### config.mk
export PLATFORM = asap7
export DESIGN_NAME = pipe_stage_reg
export DESIGN_NICKNAME = d
export VERILOG_FILES = /design/src/rtl/pipe_stage_reg.sv
export SDC_FILE = /design/constraint.sdc
export NUM_CORES = 1
export LEC_CHECK = 0
export ABC_AREA = 1
export ABC_CLOCK_PERIOD_IN_PS = 2020
export BUFFER_PORTS_ARGS = -buffer_cell BUFx2_ASAP7_75t_R
export CORE_ASPECT_RATIO = 1.2
export CORE_MARGIN = 1.2
export CORE_UTILIZATION = 25
export CORNER = TC
export CTS_CLUSTER_SIZE = 24
export DETAILED_ROUTE_END_ITERATION = 6
export PLACE_DENSITY = 0.53
export SETUP_SLACK_MARGIN = 10.0
export SKIP_LAST_GASP = 1
export SLEW_MARGIN = 20
export SYNTH_ARGS = -nofsm -noshare
export SYNTH_HDL_FRONTEND = slang
export SYNTH_SLANG_ARGS = --single-unit
### constraint.sdc
# times in ps, capacitances in fF
create_clock -name clk -period 2020 [get_ports clk]
set_input_delay 303 -clock clk [delete_from_list [all_inputs] [get_ports clk]]
set_output_delay 303 -clock clk [all_outputs]
set_load 3 [all_outputs]
### src/rtl/pipe_stage_reg.sv
// Two-entry pipeline stage register: a main entry drives the outputs and a skid entry absorbs
// one upstream transfer so that in_ready depends only on stored state, never on out_ready.
module pipe_stage_reg #(
    parameter int unsigned DATA_W   = 128,
    parameter int unsigned A3_W     = 5,
    parameter logic [31:0] RESET_PC = 32'h0000_3000,
    parameter int unsigned CNT_W    = 16
) (
    input  logic              clk,
    input  logic              reset,
    input  logic              flush,
    input  logic              in_valid,
    output logic              in_ready,
    input  logic [DATA_W-1:0] in_data,
    input  logic [31:0]       in_pc,
    input  logic [A3_W-1:0]   in_a3,
    output logic              out_valid,
    input  logic              out_ready,
    output logic [DATA_W-1:0] out_data,
    output logic [31:0]       out_pc,
    output logic [A3_W-1:0]   out_a3,
    output logic [CNT_W-1:0]  bubble_cnt
);

    logic              main_valid;
    logic [DATA_W-1:0] main_data;
    logic [31:0]       main_pc;
    logic [A3_W-1:0]   main_a3;

    logic              skid_valid;
    logic [DATA_W-1:0] skid_data;
    logic [31:0]       skid_pc;
    logic [A3_W-1:0]   skid_a3;

    logic up_xfer;
    logic dn_xfer;
    logic main_free;

    assign in_ready  = ~skid_valid;
    assign up_xfer   = in_valid & in_ready;
    assign dn_xfer   = main_valid & out_ready;
    assign main_free = ~main_valid | dn_xfer;

    // Payload is forced to bubble values whenever main is empty.
    assign out_valid = main_valid;
    assign out_data  = main_valid ? main_data : '0;
    assign out_pc    = main_valid ? main_pc   : RESET_PC;
    assign out_a3    = main_valid ? main_a3   : '0;

    always_ff @(posedge clk or posedge reset) begin
        if (reset) begin
            main_valid <= 1'b0;
            main_data  <= '0;
            main_pc    <= RESET_PC;
            main_a3    <= '0;
            skid_valid <= 1'b0;
            skid_data  <= '0;
            skid_pc    <= RESET_PC;
            skid_a3    <= '0;
        end else if (flush) begin
            main_valid <= 1'b0;
            skid_valid <= 1'b0;
        end else if (main_free) begin
            if (skid_valid) begin
                main_valid <= 1'b1;
                main_data  <= skid_data;
                main_pc    <= skid_pc;
                main_a3    <= skid_a3;
                skid_valid <= up_xfer;
                if (up_xfer) begin
                    skid_data <= in_data;
                    skid_pc   <= in_pc;
                    skid_a3   <= in_a3;
                end
            end else if (up_xfer) begin
                main_valid <= 1'b1;
                main_data  <= in_data;
                main_pc    <= in_pc;
                main_a3    <= in_a3;
            end else begin
                main_valid <= 1'b0;
            end
        end else if (up_xfer) begin
            skid_valid <= 1'b1;
            skid_data  <= in_data;
            skid_pc    <= in_pc;
            skid_a3    <= in_a3;
        end
    end

    always_ff @(posedge clk or posedge reset) begin
        if (reset) begin
            bubble_cnt <= '0;
        end else if (!main_valid && (bubble_cnt != '1)) begin
            bubble_cnt <= bubble_cnt + CNT_W'(1);
        end
    end

endmodule

==> results.sh, run 1 <==
export IMPL_status="complete, no violations"
export IMPL_clk_latency_ps=98
export IMPL_period_minus_slack_ps=788.1
export IMPL_cts_root_buf="BUFx8"
export IMPL_ys_ff_latch=348
export IMPL_ys_seq_area_frac=0.5097
export IMPL_core_area_mm2=0.001021
export IMPL_ant_nets=0
export IMPL_drive_gt1_frac=0.2262
export IMPL_fin_ws_ps=1232
export IMPL_finalNetCount=2538
export IMPL_ys_warn_count=1
export IMPL_yosys_cell_types_count=25
export IMPL_cts_setup_buffers=0
export IMPL_crit_chain="BUFx2, INVx1, AND2x4, AND3x4, BUFx3, BUFx3, BUFx3, NOR2x1, AO21x1"
export IMPL_grt_start_max_net_pins=118
export IMPL_rsz0062_at_grt="no"
export IMPL_grt_overflow=0
export IMPL_route_detailed_drc=0
export IMPL_finalMaxSlewViolations=0
export IMPL_critPathCaptureType="flop"
export IMPL_row_count=129
export IMPL_final_hold_violation_count=0
export IMPL_num_vias=17690
export IMPL_power_density_mw_per_mm2=1980
export IMPL_synth_cells=1750
export IMPL_drt_iter0_drc=407
export IMPL_numCtsBuffers=21
export IMPL_peakVddDrop_mv=0.6580
export IMPL_crit_path_frequent_cell="BUFx3"
export IMPL_die_w_um=31.77
export IMPL_timing_final_crit_share=0.3901
export IMPL_worstMarginPinSlew_ps=271.4
export IMPL_cap_viol_max_count=0
export IMPL_worstPathRequired_ps=2102
export IMPL_cp_num_buf_inv=5
export IMPL_syn_area_um2=258.8
export IMPL_final_setup_tns_ps=0
export IMPL_critPathArrivalTime_ps=870
export IMPL_first_pass_iters=3
export IMPL_ctsResizeCount=0
export IMPL_hp_class="flop to flop"
export IMPL_leakagePower_nw=195.7
export IMPL_cts_sinks=348
export IMPL_cts_tree="done"
export IMPL_start_util=0.2534
export IMPL_grt_pass1_vias=16290
export IMPL_htreeDepth=1
export IMPL_viasPerCell=6.536
export IMPL_n_fill_cell=4716
export IMPL_slowest_delay_ps=98
export IMPL_io_pins=353
export IMPL_max_freq_mhz=1269
export IMPL_critical_path_class="primary input to flop"
export IMPL_path_clk_slew_ps=17
export IMPL_cts_hold_buf=0
export IMPL_multi_input_area_um2=112.5
export IMPL_setup_violations=0
export IMPL_synth_area_per_cell_um2=0.1479
export IMPL_crit_fanout=74
export IMPL_clockBufferDepth=3
export IMPL_portBuffers=352
export IMPL_wl_mm=6.123
export IMPL_antenna_diode_count=0
export IMPL_crit_slowest_cell="BUFx3"
export IMPL_post_drt_wl_per_cell_um=2.263
export IMPL_routabilityCongestion=0.5489
export IMPL_die_area_mm2=0.001196
export IMPL_crit_family="buffers and inverters"
export IMPL_seqCellArea_um2=131.9
export IMPL_fin_skew_ps=10.11
export IMPL_post_place_ws_ps=1143
export IMPL_track_usage=0.05978
export IMPL_die_h_um=37.64
export IMPL_start_kind="primary input"
export IMPL_grt_pass1_wl_mm=9.396
export IMPL_area_growth_pct=19.72
export IMPL_hpwl_mm=4.228
export IMPL_slew_headroom=0.1520
state kept, by name, indices dropped and copies added (netlist names):
signal,count
main_data,128
main_a3,5
skid_a3,5
skid_pc,32
out_valid,1
skid_valid,1
skid_data,128
main_pc,32
bubble_cnt,16
power by group:
part	leakage [nW]	internal, mW	switching (mW)
logic	122	0.0829	0.0788
registers	60.2	0.243	0.0459
clock network	13.3	0.0846	0.0779
cells in the mapped netlist:
master	instances	area, um^2
NOR2x2	3	0.4374
NAND2x2	2	0.2916
BUFx6f	3	0.4374
NOR2x1	676	59.14
XOR2x2	6	0.9623
NAND2x1	20	1.750
BUFx3	29	2.537
BUFx12f	16	4.199
AND3x4	1	0.2041
OA21x2	1	0.1021
OAI21x1	6	0.6998
OR2x2	1	0.08748
NOR3x1	4	0.6415
AO21x2	100	10.21
AO21x1	398	34.82
TIEHIx1	1	0.04374
INVx1	25	1.094
NAND3x1	7	1.123
AND3x1	4	0.3499
INVx2	1	0.05832
DFFASRHQNx1	348	131.9
AND2x4	1	0.1458
AND2x2	6	0.5249
BUFx2	82	5.978
AOI21x1	9	1.050
worst paths after layout:
kind | from | endpoint | slack, ps | depth (start not counted)
worst max-delay path | flush | skid_data[8] | 1232 | 9
worst min-delay path | bubble_cnt[1] | bubble_cnt[1] | 64 | 1
worst max register to register | skid_valid | skid_data[8] | 1313 | 6
worst min register to register | bubble_cnt[1] | bubble_cnt[1] | 64 | 1
max in group asynchronous | reset | skid_data[33] | 1432 | 5
min in group asynchronous | reset | skid_valid | 232 | 2
cells by family after synthesis:
logic type,share of synthesized area
simple gates,0.2500
compound gates,0.1811
flops,0.5097
buf+inv,0.05527
xor+xnor,0.003718
other cells,0.0001690
routing by layer:
layer	track usage	wire length, um	vias up
M7	0	0	-
M6	0.00005211	0	2
M5	0.01804	273	6
M4	0.01987	566	239
M3	0.1178	2890	880
M2	0.1370	2392	10040
M1	-	-	6524
stage by stage:
stage                     power [mW]  cell area, um^2  hold slack, ps    util  std cells
after floorplan               0.4236            274.0           60.47       -       2097
after global placement        0.4514            298.3           63.11  0.2921       2662
after detailed placement      0.4537            298.3           64.12  0.2921       2662
after CTS                     0.6169            307.7           63.77  0.3013       2700
after global routing          0.6354            309.8           67.26  0.3034       2706
final                         0.6134            309.8           63.64  0.3034       2706
placed cells by master (no fill, tap or decap), drive strengths merged:
cell	synthesis	routed
AND2	7	7
AND3	5	5
AO21	498	498
AOI21	9	9
BUF	130	409
CKINVDC	0	3
DFFASRHQN	348	348
INV	26	30
NAND2	22	22
NAND3	7	7
NOR2	679	679
NOR3	4	4
OA21	1	1
OAI21	6	6
OR2	1	1
TIEHI	1	348
XOR2	6	6
area by class of cell:
class,instances,share of cell area
Clock buffer,31,0.02569
Tie cell,348,0.04913
Timing Repair Buffer,378,0.09732
Clock inverter,7,0.004612
Multi-Input combinational cell,1245,0.3632
Inverter,26,0.003859
Sequential cell,348,0.4258
Tap cell,323,0.03040
Power figures use the tool's default switching activity.
==> inputs of run 2 (changes only) <==
Settings changed: ABC_CLOCK_PERIOD_IN_PS 2020 to 650, PLACE_DENSITY 0.53 to 0.54.
Clock period 2020 ps to 650 ps, I/O delays scaled along.
==> run 2 against run 1 <==
Critical path depth fell by 5. Clock skew is 1.4 ps lower. Clock power increased to 3.2 times the previous value. Largest cell class unchanged. Largest power group unchanged.
==> results.sh, run 2 (synthesized netlist as in run 1, its figures left out) <==
export IMPL_status="complete, no violations"
export IMPL_final_hold_violation_count=0
export IMPL_portBuffers=352
export IMPL_ant_nets=0
export IMPL_regToRegEndpoint="skid_data[83]"
export IMPL_final_setup_tns_ps=0
export IMPL_clockBufferDepth=3
export IMPL_core_area_mm2=0.001021
export IMPL_layout_commonest_cell="NOR2x1"
export IMPL_wl_m3_mm=3.040
export IMPL_worstPathRequired_ps=553
export IMPL_route_detailed_drc=0
export IMPL_final_cell_mix="NOR2x1, AO21x1, BUFx2"
export IMPL_wl_m4_um=538
export IMPL_cts_root_buf="BUFx8"
export IMPL_grt_pass1_wl_mm=9.415
export IMPL_path_clk_slew_ps=21
export IMPL_htreeDepth=1
export IMPL_fin_skew_ps=8.663
export IMPL_antenna_diode_count=0
export IMPL_drive_gt1_frac=0.2310
export IMPL_wl_mm=6.208
export IMPL_setup_violations=0
export IMPL_die_w_um=31.77
export IMPL_final_cells=2721
export IMPL_finalNetCount=2552
export IMPL_die_h_um=37.64
export IMPL_critPathCaptureType="primary output"
export IMPL_max_freq_mhz=1933
export IMPL_die_area_mm2=0.001196
export IMPL_num_vias=17780
export IMPL_row_count=129
export IMPL_rsz0062_at_grt="no"
export IMPL_start_util=0.2534
export IMPL_cts_tree="done"
export IMPL_grt_start_max_net_pins=95
export IMPL_finalMaxSlewViolations=0
export IMPL_routabilityCongestion=0.5347
export IMPL_track_usage=0.06059
export IMPL_cap_viol_max_count=0
export IMPL_io_pins=353
export IMPL_crit_fanout=61
export IMPL_slew_headroom=0.2346
export IMPL_place_inst=2679
export IMPL_timing_final_crit_share=0.7958
export IMPL_grt_pass1_vias=16410
export IMPL_cts_hold_buf=0
export IMPL_n_fill_cell=4670
export IMPL_r2r_start="skid_valid"
export IMPL_ff2ff_path_depth=4
export IMPL_drt_iter0_drc=348
export IMPL_ctsResizeCount=0
export IMPL_cts_sinks=348
export IMPL_viasPerCell=6.534
export IMPL_area_growth_pct=19.93
export IMPL_period_minus_slack_ps=517.3
export IMPL_start_kind="flop"
export IMPL_first_pass_iters=4
export IMPL_critical_path_class="flop to primary output"
export IMPL_cts_setup_buffers=0
export IMPL_top_regs="main_data: 128 flops, skid_data: 128 flops"
export IMPL_worstMarginPinSlew_ps=244.9
export IMPL_clk_latency_ps=98
export IMPL_hpwl_mm=4.414
export IMPL_hp_class="primary input to async pin"
export IMPL_total_power_mw=1.928
export IMPL_power_density_mw_per_mm2=6212
export IMPL_rrSetupSlack_ps=234
export IMPL_peakVddDrop_mv=2.136
export IMPL_post_drt_wl_per_cell_um=2.282
export IMPL_dr_max_layer_used="M6"
export IMPL_grt_overflow=0
export IMPL_leakagePower_nw=196.7
export IMPL_wirelength_m2_mm=2.328
export IMPL_critPathArrivalTime_ps=420
export IMPL_numCtsBuffers=22
[run 2: cell count changes in the layout (fill, tap and decap cells not counted), sizes merged]
| cell | previous run | this run |
|---|---|---|
| INV | 30 | 34 |
| BUF | 409 | 422 |
| CKINVDC | 3 | 1 |
[run 2: worst max path at each step]
stage / start / endpoint / slack, ps
after floorplan: reset / main_pc[12] / 107
after global placement: flush / main_data[100] / 238
after detailed placement: flush / main_data[101] / 241
after CTS: out_valid / out_data[114] / 143
after global routing: out_valid / out_data[114] / 116
final: out_valid / out_data[102] / 133
[run 2: critical path: stages (launching register included)]
cell	delay, ps
DFFASRHQNx1	68
BUFx3	53
BUFx6f	50
NOR2x1	41
BUFx2	35
[run 2: routing by layer]
metal | up-vias | track usage
M1 | 6553 | -
M2 | 10040 | 0.1355
M3 | 935 | 0.1232
M4 | 244 | 0.01686
M5 | 8 | 0.01965
M6 | 0 | 0.0009379
M7 | - | 0
[run 2: report_power, final]
part | switching [mW] | total (mW) | internal [mW]
combinational | 0.246 | 0.502 | 0.256
clock | 0.246 | 0.526 | 0.280
sequential | 0.144 | 0.900 | 0.756
total | 0.635 | 1.93 | 1.29
[run 2: cell type report]
cell class	count	area [um^2]	share of cell area
Timing Repair Buffer	391	30.41	0.09799
Tap cell	323	9.419	0.03035
Multi-Input combinational cell	1245	112.5	0.3626
Clock buffer	31	8.413	0.02711
Tie cell	348	15.22	0.04904
Inverter	26	1.298	0.004181
Sequential cell	348	131.9	0.4250
Clock inverter	9	1.152	0.003711
[run 2: per-stage QoR]
stage / setup WS, ps / area (um^2) / hold slack, ps / util
final: 132.7 / 310.4 / 14.55 / 0.3039
after floorplan: 107.2 / 274.0 / 60.47 / -
after CTS: 142.6 / 309.8 / 11.80 / 0.3034
after detailed placement: 240.6 / 300.3 / 63.92 / 0.2940
after global routing: 116.3 / 310.4 / 13.76 / 0.3039
after global placement: 238.1 / 300.3 / 62.57 / 0.2940
==> inputs of run 3 (changes only) <==
Settings changed: ABC_CLOCK_PERIOD_IN_PS 650 to 430.
Clock period 650 ps to 430 ps, I/O delays scaled along.
==> run 3 against run 2 <==
Power rose by 50%. Largest power group unchanged. Critical path depth is 1 lower. Sequential power rose by 51%. Critical path type unchanged. Utilization grew 1.5 points. Worst hold slack worse by 9.9 ps. Flip-flop and latch count unchanged.
==> results.sh, run 3 (synthesized netlist as in run 1, its figures left out) <==
export IMPL_status="complete, no violations"
export IMPL_die_area_mm2=0.001196
export IMPL_place_area_um2=302.2
export IMPL_area_growth_pct=26.01
export IMPL_routabilityCongestion=0.5444
export IMPL_route_detailed_drc=0
export IMPL_numCtsBuffers=21
export IMPL_place_inst=2693
export IMPL_viasPerCell=6.359
export IMPL_n_fill_cell=4728
export IMPL_core_area_mm2=0.001021
export IMPL_clkPwrFrac=0.253
export IMPL_clk_latency_ps=94
export IMPL_final_hold_violation_count=0
export IMPL_grt_pass1_wl_mm=9.691
export IMPL_drt_iter0_drc=395
export IMPL_final_setup_tns_ps=0
export IMPL_whs_endpoint="skid_pc[30]"
export IMPL_final_cell_mix="NOR2x1, BUFx2, AO21x1"
export IMPL_finalNetCount=2763
export IMPL_wl_mm=6.294
export IMPL_p_sw_frac=0.3310
export IMPL_fin_skew_ps=8.261
export IMPL_start_util=0.2534
export IMPL_layout_commonest_cell="NOR2x1"
export IMPL_fin_ws_ps=18.25
export IMPL_post_drt_wl_per_cell_um=2.148
export IMPL_timing_final_crit_share=0.9576
export IMPL_total_power_mw=2.888
export IMPL_r2r_start="out_valid"
export IMPL_antenna_diode_count=0
export IMPL_switchingPower_mw=0.9557
export IMPL_finalMaxSlewViolations=0
export IMPL_final_cells=2930
export IMPL_setup_violations=0
export IMPL_track_usage=0.06167
export IMPL_cap_viol_max_count=0
export IMPL_first_pass_iters=4
export IMPL_cts_sinks=348
export IMPL_rrSetupSlack_ps=85
export IMPL_hold_depth=3
export IMPL_holdWs_ps=4.653
export IMPL_grt_start_max_net_pins=132
export IMPL_peakVddDrop_mv=3.162
export IMPL_grt_overflow=0
export IMPL_period_minus_slack_ps=411.8
export IMPL_critPathArrivalTime_ps=347
export IMPL_seqCellArea_um2=131.9
export IMPL_path_clk_slew_ps=21
export IMPL_power_frac_seq=0.471
export IMPL_post_route_util=0.3193
export IMPL_crit_start="out_valid"
export IMPL_grt_pass1_vias=17590
export IMPL_max_freq_mhz=2429
export IMPL_start_kind="flop"
export IMPL_hp_class="primary input to flop"
export IMPL_ant_nets=0
export IMPL_post_place_ws_ps=103.7
export IMPL_regToRegEndpoint="skid_data[42]"
export IMPL_die_w_um=31.77
export IMPL_crit_fanout=68
export IMPL_stdcell_area_um2=326.1
export IMPL_io_pins=353
export IMPL_top_regs="main_data: 128 flops, skid_data: 128 flops"
export IMPL_portBuffers=352
export IMPL_rsz0062_at_grt="yes"
export IMPL_ff2ff_path_depth=6
export IMPL_multi_input_area_um2=112.6
export IMPL_drive_gt1_frac=0.2934
export IMPL_p_int_mw=1.932
export IMPL_die_h_um=37.64
export IMPL_worstPathRequired_ps=366
export IMPL_clockBufferDepth=3
export IMPL_leakagePower_nw=213.2
export IMPL_p_comb_frac=0.276
export IMPL_slew_headroom=0.3214
export IMPL_power_density_mw_per_mm2=8855
export IMPL_cts_setup_buffers=0
export IMPL_row_count=129
export IMPL_hpwl_mm=4.439
export IMPL_worstMarginPinSlew_ps=217.2
export IMPL_min_from="in_pc[30]"
export IMPL_cts_root_buf="BUFx8"
export IMPL_cts_tree="done"
export IMPL_critical_path_class="flop to primary output"
export IMPL_critPathCaptureType="primary output"
export IMPL_htreeDepth=1
export IMPL_num_vias=18630
## run 3: cell type report
type | instances | area share
sequential | 348 | 0.4045
multi-input combinational | 1245 | 0.3454
timing repair buffer | 603 | 0.1449
tie | 348 | 0.04668
tap | 323 | 0.02888
clock buffer | 28 | 0.02285
inverter | 26 | 0.003979
clock inverter | 9 | 0.002727
## run 3: worst max-delay path: stages (launching register included)
cell,delay [ps]
DFFASRHQNx1,76
BUFx12f,38
NOR2x1,40
BUFx2,34
## run 3: how the worst max path moves through the flow
stage / cells past startpoint / to / slack, ps
2_1_floorplan: 1 / main_pc[12] / 30
3_3_place_gp: 7 / skid_data[34] / 112
3_5_place_dp: 7 / skid_data[84] / 104
4_1_cts: 4 / out_data[99] / 11
5_1_grt: 3 / out_data[106] / 5
6_report: 3 / out_data[106] / 18
## run 3: what timing repair did
item,in CTS,in global routing
endpoints found under the setup margin,0,61
endpoints found under the hold margin,233,8
hold buffers,190,8
resized for setup,0,5
## run 3: layer usage
layer,wire (um),track usage,part of all wire
M2,2341,0.1355,0.37
M3,3159,0.1307,0.50
M4,532,0.01560,0.085
M5,261,0.01761,0.041
M6,0,0,0
M7,0,0,0
## run 3: power groups by stage
stage | clock [mW] | sequential [mW] | combinational, mW
6_report | 0.730 | 1.36 | 0.797
5_1_grt | 0.777 | 1.38 | 0.840
4_1_cts | 0.748 | 1.36 | 0.796
3_5_place_dp | 0 | 1.38 | 0.761
3_3_place_gp | 0 | 1.38 | 0.754
2_1_floorplan | 0 | 1.36 | 0.623
